<file path="src/rtl/systolic_feed_ctrl.sv">
// Multi-column systolic feeder. Drains per-column FIFOs on a fixed skewed slot
// schedule, inserts zero bubbles, flags underflow and pulses o_done at frame end.

module systolic_feed_lane #(
    parameter int DW   = 32,
    parameter int TW   = 1,
    parameter int OFF  = 0,
    parameter int LAST = 0,
    parameter int P    = 1
) (
    input  logic          i_clk,
    input  logic          i_rst,
    input  logic          i_feed,
    input  logic [TW-1:0] i_t,
    input  logic          i_empty,
    input  logic [DW-1:0] i_data,
    input  logic          i_data_valid,
    output logic          o_rden,
    output logic          o_miss,
    output logic [DW-1:0] o_data,
    output logic          o_data_valid
);
    int            u;
    logic          slot;
    logic [DW-1:0] data_q;
    logic          vld_q;

    always_comb begin
        u    = int'(i_t) - OFF;
        slot = i_feed && (u >= 0) && (u <= LAST) && ((u % P) == 0);
    end

    // Reads are suppressed during reset so nothing arrives after an abort.
    assign o_rden = slot && !i_empty && !i_rst;
    assign o_miss = slot && i_empty;

    always_ff @(posedge i_clk) begin
        if (i_rst) begin
            data_q <= '0;
            vld_q  <= 1'b0;
        end else begin
            vld_q  <= i_data_valid;
            data_q <= i_data_valid ? i_data : '0;
        end
    end

    assign o_data       = data_q;
    assign o_data_valid = vld_q;
endmodule

module systolic_feed_ctrl #(
    parameter int COL        = 4,
    parameter int ROW        = 9,
    parameter int DW         = 32,
    parameter int GAP        = 1,
    parameter int SKEW       = 1,
    parameter bit AUTO_START = 1'b0
) (
    input  logic              i_clk,
    input  logic              i_rst,
    input  logic              i_trigger,
    input  logic [COL-1:0]    i_fifo_empty,
    input  logic [COL*DW-1:0] i_data,
    input  logic [COL-1:0]    i_data_valid,
    output logic [COL-1:0]    o_fifo_read_enable,
    output logic              o_select,
    output logic [COL*DW-1:0] o_data,
    output logic [COL-1:0]    o_data_valid,
    output logic              o_busy,
    output logic              o_done,
    output logic              o_underflow
);
    localparam int P     = GAP + 1;
    localparam int LAST  = (ROW - 1) * P;
    localparam int T_END = (COL - 1) * SKEW + LAST;
    localparam int TW    = (T_END < 1) ? 1 : $clog2(T_END + 1);
    localparam logic [TW-1:0] T_LAST = TW'(T_END);

    typedef enum logic [1:0] {S_IDLE, S_FEED, S_DRAIN, S_DONE} state_t;

    state_t         state_q, state_d;
    logic [TW-1:0]  t_q, t_d;
    logic           drn_q, drn_d;
    logic           pend_q, pend_d;
    logic           uf_q, uf_d;
    logic           start;
    logic           feed;
    logic [COL-1:0] miss;

    assign feed = (state_q == S_FEED);

    always_comb begin
        state_d = state_q;
        t_d     = t_q;
        drn_d   = drn_q;
        pend_d  = pend_q;
        uf_d    = uf_q | (|miss);
        start   = 1'b0;
        case (state_q)
            S_IDLE: begin
                start = (i_trigger || pend_q || AUTO_START) && (i_fifo_empty == '0);
                if (start) begin
                    state_d = S_FEED;
                    t_d     = '0;
                    pend_d  = 1'b0;
                    uf_d    = 1'b0;
                end else if (i_trigger && (|i_fifo_empty)) begin
                    pend_d = 1'b1;
                end
            end
            S_FEED: begin
                if (t_q == T_LAST) begin
                    state_d = S_DRAIN;
                    t_d     = '0;
                    drn_d   = 1'b0;
                end else begin
                    t_d = t_q + TW'(1);
                end
            end
            // Two drain cycles carry the last read through i_data_valid and o_data.
            S_DRAIN: begin
                if (drn_q) state_d = S_DONE;
                else       drn_d   = 1'b1;
            end
            S_DONE:  state_d = S_IDLE;
            default: state_d = S_IDLE;
        endcase
    end

    always_ff @(posedge i_clk) begin
        if (i_rst) begin
            state_q <= S_IDLE;
            t_q     <= '0;
            drn_q   <= 1'b0;
            pend_q  <= 1'b0;
            uf_q    <= 1'b0;
        end else begin
            state_q <= state_d;
            t_q     <= t_d;
            drn_q   <= drn_d;
            pend_q  <= pend_d;
            uf_q    <= uf_d;
        end
    end

    for (genvar c = 0; c < COL; c++) begin : g_lane
        systolic_feed_lane #(
            .DW(DW), .TW(TW), .OFF(c * SKEW), .LAST(LAST), .P(P)
        ) u_lane (
            .i_clk        (i_clk),
            .i_rst        (i_rst),
            .i_feed       (feed),
            .i_t          (t_q),
            .i_empty      (i_fifo_empty[c]),
            .i_data       (i_data[c*DW +: DW]),
            .i_data_valid (i_data_valid[c]),
            .o_rden       (o_fifo_read_enable[c]),
            .o_miss       (miss[c]),
            .o_data       (o_data[c*DW +: DW]),
            .o_data_valid (o_data_valid[c])
        );
    end

    assign o_select    = (state_q == S_FEED) || (state_q == S_DRAIN);
    assign o_busy      = (state_q != S_IDLE);
    assign o_done      = (state_q == S_DONE);
    assign o_underflow = uf_q;
endmodule

</file>
<file path="config.mk">
export PLATFORM = asap7
export DESIGN_NAME = systolic_feed_ctrl
export DESIGN_NICKNAME = d
export VERILOG_FILES = /design/src/rtl/systolic_feed_ctrl.sv
export SDC_FILE = /design/constraint.sdc
export NUM_CORES = 1
export LEC_CHECK = 0
export BUFFER_PORTS_ARGS = -buffer_cell BUFx2_ASAP7_75t_R
export CAP_MARGIN = 20
export CELL_PAD_IN_SITES_DETAIL_PLACEMENT = 0
export CELL_PAD_IN_SITES_GLOBAL_PLACEMENT = 1
export CORE_ASPECT_RATIO = 0.8
export CORE_MARGIN = 1
export CORE_UTILIZATION = 42
export CORNER = WC
export CTS_BUF_LIST = BUFx4_ASAP7_75t_R BUFx8_ASAP7_75t_R
export CTS_CLUSTER_DIAMETER = 20
export DETAILED_ROUTE_END_ITERATION = 8
export PLACE_DENSITY = 0.93
export SYNTH_ARGS = -nofsm -noshare
export SYNTH_HDL_FRONTEND = slang
export SYNTH_HIERARCHICAL = 1
export SYNTH_MINIMUM_KEEP_SIZE = 0
export SYNTH_SLANG_ARGS = --single-unit
</file>
<file path="constraint.sdc">
# times in ps, capacitances in fF
create_clock -name i_clk -period 1085 [get_ports i_clk]
set_clock_uncertainty 10 [all_clocks]
set_input_delay 54.25 -clock i_clk [delete_from_list [all_inputs] [get_ports i_clk]]
set_output_delay 54.25 -clock i_clk [all_outputs]
set_load 2 [all_outputs]
</file>
======== After elaboration in Yosys (flattened, before gate mapping) ========
Cells that the tools add are included.
storage, ports and cells
  bits of input ports ..................... 139
  bits in latches ......................... 0
  output and inout port bits .............. 140
  bits in registers ....................... 142
  memory bits (read-only) ................. 0
  word-level logic and storage cells ...... 106
  memory bits (writable) .................. 0
  memories kept ........................... 0
cells by class
  bitwise operators ....................... 8
  mux-type cells .......................... 13
  reductions and logical operators ........ 53
  div/mod/pow operators ................... 0
  magnitude comparators ................... 8
  equality and inequality tests ........... 7
  multiply operators ...................... 0
  add/subtract/negate cells ............... 4
  shifts and indexed selects .............. 0
operators with widths
  cell                                                                count
  zero test 32 bit                                                    4
  greater-or-equal comparator 32 x 1 -> 1 bit, second input constant  3
  <= comparator 32 x 6 -> 1 bit, second input constant                3
  logical AND 1 bit                                                   26
  subtractor 5 x 2 -> 6 bit, second input constant                    2
  2-to-1 mux 5 bit                                                    2
  one-hot mux 5 bit (2 select lines)                                  1
  one-hot mux 2 bit (4 select lines)                                  1
  nonzero test 2 bit                                                  4
  OR reduction 2 bit                                                  4
  OR reduction 4 bit                                                  2
  2-to-1 mux 2 bit                                                    3
  inequality test 2 bit, second input constant                        3
  AND reduction 2 bit                                                 3
  subtractor 5 x 1 -> 6 bit, second input constant                    1
  adder 5 x 1 -> 5 bit, second input constant                         1
  equality test 5 bit, second input constant                          1
  greater-or-equal comparator 5 x 1 -> 1 bit, second input constant   1
  <= comparator 5 bit, second input constant                          1
  zero test 1 bit                                                     5
  2-to-1 mux 1 bit                                                    5
  equality test 2 bit, second input constant                          2
  zero test 4 bit                                                     1
  NOT 1 bit                                                           4
  other kinds (7)                                                     10

======== Logic depth before layout (Yosys ltp) ========
Gate-level depths: netlist of run 1.
  depth after elaboration ................. 10
  gate-level depth with buffers ........... 8
  gate-level depth less buffers ........... 7

======== Hierarchy ========
Netlist of run 1, hierarchy kept.
modules (own cells, without submodules)
  module                                 cells an instance  sequential area each (µm²)  times used  area each (µm²)
  systolic_feed_lane (g_lane[1].u_lane)  112                9.623                       1           19.216
  systolic_feed_lane (g_lane[2].u_lane)  112                9.623                       1           19.041
  systolic_feed_lane (g_lane[3].u_lane)  111                9.623                       1           18.648
  systolic_feed_lane (g_lane[0].u_lane)  112                9.623                       1           15.163
  systolic_feed_ctrl                     71                 2.916                       1           8.748

======== Least setup slack after synthesis of run 1 ========
No wires, ideal clock.
  kind .................................... reg-to-reg
  start ................................... reg state_q[1]
  end ..................................... reg uf_q, in the netlist o_underflow
  cell stages (with the launch flop) ...... 9
  data arrival time ....................... 429.6 ps
  data required time ...................... 1,066.5 ps
  library setup time ...................... 8.5 ps
  slack ................................... 637.0 ps
  buffers on the path ..................... 2
  period minus slack after synthesis ...... 448.0 ps
  cells stage by stage .................... DFFHQNx1 > BUFx3 > NAND2x2 > INVx1 > NAND2x1 > AOI211x1 > OR5x1 > OA211x2 > BUFx2
between the ends
  word-level cells in the longest chain between the ends .. 9
  elaborated cells on any way between the ends .. 22
  classes of those cells .................. eq/ne: 1; mux: 2; bitwise: 1; reduce/logical: 18
RTL lines
  item                              RTL line  text
  start: declaration                81        state_t state_q, state_d;
  start signal: assignment          138       state_q <= state_d;
  equality test 2 x 1 -> 1 bit *    90        assign feed = (state_q == S_FEED);
  via feed                          87        logic feed;
  logical AND 1 bit * (3 in a row)  30        slot = i_feed && (u >= 0) && (u <= LAST) && ((u % P) == 0);
  logical AND 1 bit *               35        assign o_miss = slot && i_empty;
  via miss[1]                       88        logic [COL-1:0] miss;
  OR reduction 4 bit *              97        uf_d = uf_q | (|miss);
  OR 1 bit *                        97
  2-to-1 mux 1 bit                  102       if (start) begin
  2-to-1 mux 1 bit *                99        case (state_q)
  end signal: assignment            142       uf_q <= uf_d;
  end: declaration                  85        logic uf_q, uf_d;
Mark *: on every way through the listed nets, which the timed path passes. The rest lies on a longest branch.
A chain may end at the register's enable or synchronous reset.

======== Worst setup path in the final report of run 1 ========
  start ................................... reg state_q[1]
  end ..................................... out o_fifo_read_enable[1]
between the ends
  word-level cells in the longest chain between the ends .. 6
RTL lines
  item                            RTL line  text
  equality test 2 x 1 -> 1 bit    90
  via feed                        87
  logical AND 1 bit (3 in a row)  30
  logical AND 1 bit (2 in a row)  34        assign o_rden = slot && !i_empty && !i_rst;
  end: declaration                65        output logic [COL-1:0] o_fifo_read_enable,
The timed path passes the listed nets, and every way through them passes these cells.

==> results.sh, run 1 <==
export IMPL_dp_cells=858
export IMPL_worstPathRequired_ps=1021
export IMPL_core_area_um2=188
export IMPL_relSlewSlack=0.195
export IMPL_powerDensity_nw_per_um2=2190
export IMPL_setup_tns_ps=0
export IMPL_clkTransAtPathRegs_ps=26
export IMPL_synthAdderAreaFrac=0
export IMPL_clockBufferDepth=2
export IMPL_dieArea_um2=252
export IMPL_grt_max_degree=35
export IMPL_cts_root_buf="BUFx4"
export IMPL_setup_violations=0
export IMPL_tightestPinTransition_ps=258
export IMPL_wl_per_cell_um=1.75
export IMPL_fp_dieH_um=14.4
export IMPL_clock_sinks=142
export IMPL_fillers=781
export IMPL_critPathKind="reg -> out"
export IMPL_period_needed_ps=561
export IMPL_synth_common_cells="146 x INVx1, 142 x DFFHQNx1, 87 x AND3x4"
export IMPL_cp_arrival_ps=496
export IMPL_synth_seq_area_share=0.512
export IMPL_async_flop_share=0
export IMPL_rows=45
export IMPL_final_cells=1182
export IMPL_synth_cell_type_count=36
export IMPL_worst_hold_startpoint="i_data[22]"
export IMPL_num_vias=6663
export IMPL_synthMostInstantiatedCell="INVx1"
export IMPL_cp_max_fo=13
export IMPL_yosys_area_share_simple=0.322
export IMPL_timing_rr_start="state_q[1]"
export IMPL_synth_warnings=36
export IMPL_hold_class="in -> reg"
export IMPL_timing_fmax_mhz=1780
export IMPL_drc=0
export IMPL_ioPinCount=279
export IMPL_end_kind="output pin"
export IMPL_hold_viol_final=0
export IMPL_cap_violations=0
export IMPL_drv_slew=0
export IMPL_cts_tree="done"
export IMPL_synth_xor_area_frac=0.00198
export IMPL_overflow=0
export IMPL_cts_resized_gates=0
export IMPL_synth_seq_cells=142
export IMPL_syn_avg_cell_area_um2=0.156
export IMPL_period_share=0.517
export IMPL_ys_top_cells_by_area="DFFHQNx1 51%, AND3x4 22%, INVx1 7.9%"
export IMPL_drt_iter0_markers=66
export IMPL_synth_compound_area_frac=0.0325
export IMPL_fin_nets=1218
export IMPL_clk_latency_ps=115
export IMPL_die_x_um=17.5
export IMPL_seqCellArea_um2=41.4
export IMPL_synth_top_area_cell="DFFHQNx1"
export IMPL_hpwl_um=1290
export IMPL_multi_input_area_um2=28.8
export IMPL_viasPerCell=5.64
export IMPL_synthCells=518
export IMPL_track_usage=0.0893
export IMPL_vdd_drop_max_mv=1.16
export IMPL_first_global_vias=6120
export IMPL_cellLeakagePower_nw=1670
export IMPL_cts_max_level=4
export IMPL_status="finished, final reports clean"
export IMPL_synthFlopType="DFFHQNx1"
export IMPL_rsz0062_at_grt="no"
export IMPL_syn_num_nets=657
export IMPL_grt_pass1_wl_um=2890
export IMPL_synthToLayoutAreaGrowth_pct=55.9
export IMPL_synth_comb_area_leader="simple AND/OR/NAND/NOR gates"
export IMPL_start_kind="flip-flop"
export IMPL_io_buffers=278
export IMPL_gp_congestion=0.556
export IMPL_synth_top_area_frac=0.512
export IMPL_drive_gt1_frac=0.658
export IMPL_insertedDiodeCount=0
export IMPL_ant_nets=0
export IMPL_start_util=0.431
export IMPL_firstDrtPassIters=3
export IMPL_startpoint="state_q[1]"
export IMPL_netlist_area_um2=80.8
export IMPL_cts_buffers=17
export IMPL_routed_wl_um=2070
## registers in the layout, summed over array words and instances (netlist names)
| signal | count |
|---|---|
| g_lane.u_lane/o_data | 128 |
| t_q | 5 |
| g_lane.u_lane/o_data_valid | 4 |
| state_q | 2 |
| drn_q | 1 |
| o_underflow | 1 |
| pend_q | 1 |
## worst max-delay path, stage by stage (launching register included)
cell	delay, ps
DFFHQNx1	144
NAND2x2	69
INVx1	60
NAND2x1	41
AOI211x1	23
BUFx2	44
## path summary, 6_finish.rpt
check,endpoint,slack [ps],cells past startpoint
setup reg to reg,o_underflow,600,6
hold reg to reg,drn_q,84,1
hold / removal,g_lane[0].u_lane/o_data[22],8,4
setup / recovery,o_fifo_read_enable[1],524,5
## layer usage
| metal | vias up | wire (um) | part of all wire | GRT usage |
|---|---|---|---|---|
| M7 | - | 0 | 0 | 0 |
| M6 | 0 | 0 | 0 | 0 |
| M5 | 0 | 152 | 0.073 | 0.0498 |
| M4 | 184 | 214 | 0.10 | 0.0425 |
| M3 | 452 | 1040 | 0.50 | 0.176 |
| M2 | 3309 | 664 | 0.32 | 0.171 |
| M1 | 2718 | - | - | - |
## logic make-up after synthesis
| kind of cell | Yosys count |
|---|---|
| compound gates | 21 |
| xor+xnor | 1 |
| buf+inv | 179 |
| flops | 142 |
| simple gates | 175 |
## cell type report
type / count / area share
Sequential cell: 142 / 0.329
Tap cell: 90 / 0.0208
Inverter: 151 / 0.0536
Timing Repair Buffer: 570 / 0.330
Clock inverter: 14 / 0.0140
Clock buffer: 18 / 0.0244
Multi-Input combinational cell: 197 / 0.229
## layout by cell type, fill, tap and decap left out, drive strengths merged, types with 4 or more instances in the layout
cell	n
AND2	7
NAND2	4
AO21	5
NOR2	6
OR2	5
OAI21	4
INV	163
AND3	135
OR4	4
DFFHQN	142
AND5	6
BUF	588
## metrics by stage
step	cell area, um2	setup WS (ps)	total power, mW	hold WS (ps)	utilization
after floorplan	80.8	637	0.153	35.6	-
after global placement	99.9	619	0.165	75.5	0.532
after detailed placement	99.9	605	0.166	75.9	0.532
after CTS	118	524	0.271	-32.4	0.628
after global routing	126	495	0.283	-2.13	0.672
final	126	524	0.276	8.43	0.672
## power by group
group	leakage [nW]	switching, mW	internal [mW]
Sequential	383	0.00169	0.127
Combinational	1210	0.0189	0.0275
Clock	80.0	0.0508	0.0488
## repair_timing
action,in CTS,in global routing
setup buffers,0,0
endpoints found under the hold margin,131,75
hold buffers,180,112
Power figures use the tool's default switching activity.
==> run 2: changes to the inputs <==
--- a/config.mk
+++ b/config.mk
@@ -5,18 +5,19 @@
 export SDC_FILE = /design/constraint.sdc
 export NUM_CORES = 1
 export LEC_CHECK = 0
+export ABC_AREA = 1
 export BUFFER_PORTS_ARGS = -buffer_cell BUFx2_ASAP7_75t_R
 export CAP_MARGIN = 20
 export CELL_PAD_IN_SITES_DETAIL_PLACEMENT = 0
 export CELL_PAD_IN_SITES_GLOBAL_PLACEMENT = 1
 export CORE_ASPECT_RATIO = 0.8
 export CORE_MARGIN = 1
-export CORE_UTILIZATION = 42
+export CORE_UTILIZATION = 34
 export CORNER = WC
 export CTS_BUF_LIST = BUFx4_ASAP7_75t_R BUFx8_ASAP7_75t_R
 export CTS_CLUSTER_DIAMETER = 20
 export DETAILED_ROUTE_END_ITERATION = 8
-export PLACE_DENSITY = 0.93
+export PLACE_DENSITY = 0.83
 export SYNTH_ARGS = -nofsm -noshare
 export SYNTH_HDL_FRONTEND = slang
 export SYNTH_HIERARCHICAL = 1
==> constraint.sdc (replaced) <==
# times in ps, capacitances in fF
create_clock -name i_clk -period 510 [get_ports i_clk]
set_clock_uncertainty 10 [all_clocks]
set_input_delay 25.5 -clock i_clk [delete_from_list [all_inputs] [get_ports i_clk]]
set_output_delay 25.5 -clock i_clk [all_outputs]
set_load 2 [all_outputs]
==> run 2 against run 1 <==
  * Routed wire length up 4.3%
  * Critical path depth increased by 1
  * Count of clock-buffer cells in the layout is the same
  * Sequential cell count is the same
  * Sequential power rose by 120%
  * Clock power up 110%
  * Global-route usage fell by 1.1 points
  * Sequential share of layout area decreased by 1.9 points
  * Register-to-register slack worse by 480 ps
  * Largest cell class unchanged
  * Highest routed layer unchanged
==> results.sh, run 2 <==
export IMPL_status="finished, final reports clean"
export IMPL_drv_slew=0
export IMPL_firstDrtPassIters=4
export IMPL_net_switching_power_uw=189
export IMPL_rows=50
export IMPL_end_kind="output pin"
export IMPL_async_flop_share=0
export IMPL_hold_viol_final=0
export IMPL_hold_slack_ps=4.53
export IMPL_wl_m4_um=257
export IMPL_clk_latency_ps=113
export IMPL_io_buffers=278
export IMPL_synthFlopType="DFFHQNx1"
export IMPL_overflow=0
export IMPL_drt_iter0_markers=139
export IMPL_relSlewSlack=0.176
export IMPL_cts_root_buf="BUFx4"
export IMPL_fp_dieH_um=15.6
export IMPL_netlist_area_um2=79.0
export IMPL_synth_common_cells="154 x INVx1, 142 x DFFHQNx1, 73 x AND3x2"
export IMPL_cts_buffers=17
export IMPL_clock_sinks=142
export IMPL_cap_violations=0
export IMPL_final_common_cell="BUFx2"
export IMPL_synthMostInstantiatedCell="INVx1"
export IMPL_track_usage=0.0786
export IMPL_num_vias=7143
export IMPL_rr_endpoint="o_underflow"
export IMPL_synth_seq_cells=142
export IMPL_drive_gt1_frac=0.697
export IMPL_synth_top_area_cell="DFFHQNx1"
export IMPL_cp_arrival_ps=437
export IMPL_hpwl_um=1330
export IMPL_final_cells=1340
export IMPL_r2r_slack_ps=120
export IMPL_drc=0
export IMPL_placed_cell_area_um2=98.8
export IMPL_start_kind="flip-flop"
export IMPL_synth_seq_area_share=0.524
export IMPL_insertedDiodeCount=0
export IMPL_synth_warnings=36
export IMPL_syn_avg_cell_area_um2=0.146
export IMPL_synthToLayoutAreaGrowth_pct=69.7
export IMPL_grt_max_degree=35
export IMPL_internal_power_uw=461
export IMPL_timing_fmax_mhz=2120
export IMPL_worstPathRequired_ps=475
export IMPL_grt_pass1_wl_um=2940
export IMPL_core_area_um2=230
export IMPL_wl_per_cell_um=1.61
export IMPL_timing_rr_start="state_q[1]"
export IMPL_cp_max_fo=6
export IMPL_worst_hold_startpoint="i_data[4]"
export IMPL_dieArea_um2=298
export IMPL_largest_reg_flops=128
export IMPL_period_needed_ps=472
export IMPL_seqPwrFrac=0.434
export IMPL_fin_nets=1367
export IMPL_routedLengthm2_um=699
export IMPL_viasPerCell=5.33
export IMPL_routed_wl_um=2160
export IMPL_synth_cell_type_count=27
export IMPL_design_area_um2=134
export IMPL_fillers=1056
export IMPL_synthCells=542
export IMPL_cellLeakagePower_nw=1850
export IMPL_ant_nets=0
export IMPL_hold_depth=5
export IMPL_gp_congestion=0.565
export IMPL_syn_num_nets=681
export IMPL_clockBufferDepth=2
export IMPL_comb_power_share=0.239
export IMPL_dp_cells=896
export IMPL_start_util=0.344
export IMPL_cts_max_level=4
export IMPL_topRoutingLayerUsed="M5"
export IMPL_r2r_cells=8
export IMPL_period_share=0.926
export IMPL_powerDensity_nw_per_um2=4860
export IMPL_rsz0062_at_grt="no"
export IMPL_mostFrequentLayoutCells="692 x BUFx2, 153 x INVx1, 141 x DFFHQNx1, 73 x AND3x2, 44 x AND3x4"
export IMPL_cts_tree="done"
export IMPL_vdd_drop_max_mv=2.47
export IMPL_clkTransAtPathRegs_ps=26
export IMPL_ioPinCount=279
export IMPL_setup_violations=0
export IMPL_critPathKind="reg -> out"
export IMPL_die_x_um=19.0
export IMPL_first_global_vias=6094
export IMPL_clkPwrFrac=0.327
export IMPL_ys_top_cells_by_area="DFFHQNx1 52%, AND3x4 11%, AND3x2 9.4%"
export IMPL_m3WireLength_um=1030
export IMPL_synth_top_area_frac=0.524
export IMPL_whs_endpoint="g_lane[0].u_lane/o_data[4]"
export IMPL_tightestPinTransition_ps=264
export IMPL_hold_class="in -> reg"
export IMPL_swShare=0.290
export IMPL_setup_tns_ps=0
[run 2: worst max-delay path, cell delays in order, from the launching register on]
cell,delay [ps]
DFFHQNx2,107
NAND2x2,47
INVx2,35
AND2x2,40
NAND2x1,31
NOR3x1,24
BUFx2,39
[run 2: power groups by stage]
stage / sequential (mW) / combinational [mW] / clock [mW]
after floorplan: 0.292 / 0.0782 / 0
after global placement: 0.293 / 0.111 / 0
after detailed placement: 0.293 / 0.111 / 0
after CTS: 0.283 / 0.131 / 0.216
after global routing: 0.283 / 0.163 / 0.225
final: 0.283 / 0.155 / 0.213
[run 2: kinds of logic (layout without fill, tap and decap cells)]
kind of cell | Yosys count | count (layout) | synth area share
buf+inv | 189 | 887 | 0.138
simple gates | 184 | 184 | 0.297
flops | 142 | 142 | 0.524
compound gates | 27 | 27 | 0.0406
[run 2: layout make-up]
| class | count | area [um2] | area share |
|---|---|---|---|
| Timing Repair Buffer | 692 | 50.4 | 0.376 |
| Sequential cell | 142 | 41.4 | 0.309 |
| Multi-Input combinational cell | 211 | 26.7 | 0.199 |
| Inverter | 164 | 7.52 | 0.0561 |
| Clock buffer | 18 | 3.08 | 0.0230 |
| Tap cell | 100 | 2.92 | 0.0218 |
| Clock inverter | 13 | 1.94 | 0.0145 |
[run 2: worst max-delay path by stage]
stage	start	end	cells after the start
final	state_q[1]	o_fifo_read_enable[3]	6
after global routing	state_q[1]	o_fifo_read_enable[3]	6
after CTS	state_q[1]	o_fifo_read_enable[3]	6
after detailed placement	state_q[0]	o_underflow	8
after global placement	state_q[0]	o_fifo_read_enable[3]	7
after floorplan	state_q[0]	o_underflow	8
[run 2: timing repair]
item	in CTS	in global routing
hold buffers	186	224
endpoints found under the setup margin	1	1
setup buffers	1	2
gates resized for setup	2	0
hold endpoints to repair	136	125
[run 2: per-layer routing]
metal | GRT usage | vias to the layer above
M1 | - | 2993
M2 | 0.157 | 3489
M3 | 0.148 | 488
M4 | 0.0373 | 173
M5 | 0.0465 | 0
M6 | 0 | 0
M7 | 0 | -
[run 2: per-stage QoR]
| step | utilization | setup WS [ps] | power, mW |
|---|---|---|---|
| 2_1_floorplan | - | 132 | 0.371 |
| 3_3_place_gp | 0.430 | 110 | 0.404 |
| 3_5_place_dp | 0.430 | 104 | 0.404 |
| 4_1_cts | 0.512 | 8.92 | 0.630 |
| 5_1_grt | 0.583 | 12.3 | 0.671 |
| 6_report | 0.583 | 37.5 | 0.651 |
==> run 3: changes to the inputs <==
--- a/config.mk
+++ b/config.mk
@@ -18,6 +18,7 @@
 export CTS_CLUSTER_DIAMETER = 20
 export DETAILED_ROUTE_END_ITERATION = 8
 export PLACE_DENSITY = 0.83
+export SETUP_SLACK_MARGIN = 50.0
 export SYNTH_ARGS = -nofsm -noshare
 export SYNTH_HDL_FRONTEND = slang
 export SYNTH_HIERARCHICAL = 1
==> run 3 against run 2 <==
  * Via count grew 0.87%
  * Combinational power grew 3%
  * First-iteration DRC count shrank 16%
  * Non-clock buffer count grew 7
  * Sequential share of layout area shrank 0.13 points
  * Maximum frequency grew 9.5%
  * Register-to-register slack gained 41 ps
  * Cell count grew 0.52%
  * Routed wire length grew 0.65%
  * Sequential cell count is the same
  * Total power grew 0.40%
  * Count of clock-buffer cells in the layout is the same
  * Critical path type unchanged
==> results.sh, run 3 (synthesis gave the netlist of run 2 again) <==
export IMPL_status="finished, final reports clean"
export IMPL_clk_latency_ps=113
export IMPL_vdd_drop_max_mv=2.54
export IMPL_firstDrtPassIters=4
export IMPL_comb_power_share=0.243
export IMPL_critPathMaxStageDelay_ps=99
export IMPL_critical_path_top_delay_family="flip-flops"
export IMPL_critical_path_slowest_cell="DFFHQNx1"
export IMPL_setup_tns_ps=0
export IMPL_cts_buffers=17
export IMPL_drt_iter0_markers=117
export IMPL_drive_gt1_frac=0.700
export IMPL_cap_violations=0
export IMPL_period_share=0.846
export IMPL_num_vias=7205
export IMPL_relSlewSlack=0.177
export IMPL_core_area_um2=230
export IMPL_hold_class="in -> reg"
export IMPL_cts_max_level=4
export IMPL_clockBufferDepth=2
export IMPL_setup_violations=0
export IMPL_drv_slew=0
export IMPL_design_area_um2=135
export IMPL_seqPwrFrac=0.430
export IMPL_cp_buffers_inverters=2
export IMPL_track_usage=0.0789
export IMPL_final_cells=1347
export IMPL_wl_per_cell_um=1.61
export IMPL_first_global_vias=6116
export IMPL_mostFrequentLayoutCells="699 x BUFx2, 151 x INVx1, 141 x DFFHQNx1, 73 x AND3x2, 44 x AND3x4"
export IMPL_viasPerCell=5.35
export IMPL_gp_congestion=0.565
export IMPL_cp_arrival_ps=396
export IMPL_power_total_uw=654
export IMPL_rows=50
export IMPL_post_route_worst_setup_slack_ps=78.5
export IMPL_hpwl_um=1330
export IMPL_critPathKind="reg -> out"
export IMPL_routed_wl_um=2170
export IMPL_io_buffers=278
export IMPL_cts_tree="done"
export IMPL_swShare=0.290
export IMPL_start_kind="flip-flop"
export IMPL_start_util=0.344
export IMPL_synthToLayoutAreaGrowth_pct=70.4
export IMPL_end_kind="output pin"
export IMPL_cts_root_buf="BUFx4"
export IMPL_internal_power_uw=462
export IMPL_fin_nets=1374
export IMPL_grt_pass1_wl_um=2950
export IMPL_cellLeakagePower_nw=1860
export IMPL_largest_reg_flops=128
export IMPL_grt_max_degree=35
export IMPL_hold_slack_ps=5.53
export IMPL_fp_dieH_um=15.6
export IMPL_dp_cells=896
export IMPL_cp_max_fo=8
export IMPL_rsz0062_at_grt="no"
export IMPL_post_place_ws_ps=104
export IMPL_clock_sinks=142
export IMPL_ioPinCount=279
export IMPL_net_switching_power_uw=190
export IMPL_placed_cell_area_um2=98.8
export IMPL_utilization=0.586
export IMPL_powerDensity_nw_per_um2=4860
export IMPL_dieArea_um2=298
export IMPL_clkPwrFrac=0.326
export IMPL_overflow=0
export IMPL_timing_fmax_mhz=2320
export IMPL_clkTransAtPathRegs_ps=28
export IMPL_worstPathRequired_ps=475
export IMPL_fillers=1054
export IMPL_period_needed_ps=431
export IMPL_insertedDiodeCount=0
export IMPL_hold_viol_final=0
export IMPL_critical_path_cell_chain="INVx2, OR2x2, OAI21x1, NOR3x1, BUFx2"
export IMPL_tightestPinTransition_ps=263
export IMPL_ant_nets=0
export IMPL_final_common_cell="BUFx2"
export IMPL_drc=0
export IMPL_die_x_um=19.0
[run 3: what timing repair did]
action                                  4_1_cts  5_1_grt
endpoints found under the hold margin       136      125
resized for setup                             4        2
setup buffers                                 4        2
pin swaps                                     1        0
endpoints found under the setup margin        4        4
hold buffers                                189      225
[run 3: cell type report]
cell class / instances / area [um2] / area share
Timing Repair Buffer: 699 / 51.0 / 0.379
Sequential cell: 142 / 41.4 / 0.308
Multi-Input combinational cell: 211 / 26.7 / 0.198
Inverter: 164 / 7.58 / 0.0563
Clock buffer: 18 / 3.08 / 0.0229
Tap cell: 100 / 2.92 / 0.0217
Clock inverter: 13 / 1.94 / 0.0144
[run 3: path summary, 6_finish.rpt]
| path | cells after the start | slack [ps] | startpoint | to |
|---|---|---|---|---|
| max | 5 | 79 | t_q[4] | o_fifo_read_enable[2] |
| min | 5 | 6 | i_data[80] | g_lane[2].u_lane/o_data[16] |
| max reg2reg | 9 | 162 | state_q[0] | o_underflow |
| min reg2reg | 3 | 87 | drn_q | drn_q |
[run 3: layer usage]
metal,GRT usage,part of all wire,vias up,wire length [um]
M7,0,0,-,0
M4,0.0374,0.12,171,258
M6,0,0,0,0
M2,0.157,0.33,3534,706
M1,-,-,3007,-
M5,0.0465,0.077,0,168
M3,0.149,0.48,493,1040
[run 3: worst reg2reg max path, stage delays in order, from the launching register on]
cell and delay, ps:
DFFHQNx1 87, INVx2 22, NAND2x2 24, INVx3 22, AND2x2 35, NAND2x1 30, NOR3x1 29, NOR3x1 21
AOI211x1 28, BUFx2 35
[run 3: power groups by stage]
| stage | clock [mW] | sequential, mW | combinational (mW) |
|---|---|---|---|
| floorplan | 0 | 0.292 | 0.0782 |
| global placement | 0 | 0.293 | 0.111 |
| detailed placement | 0 | 0.293 | 0.111 |
| CTS | 0.216 | 0.281 | 0.136 |
| global route | 0.225 | 0.282 | 0.167 |
| finish | 0.213 | 0.281 | 0.159 |
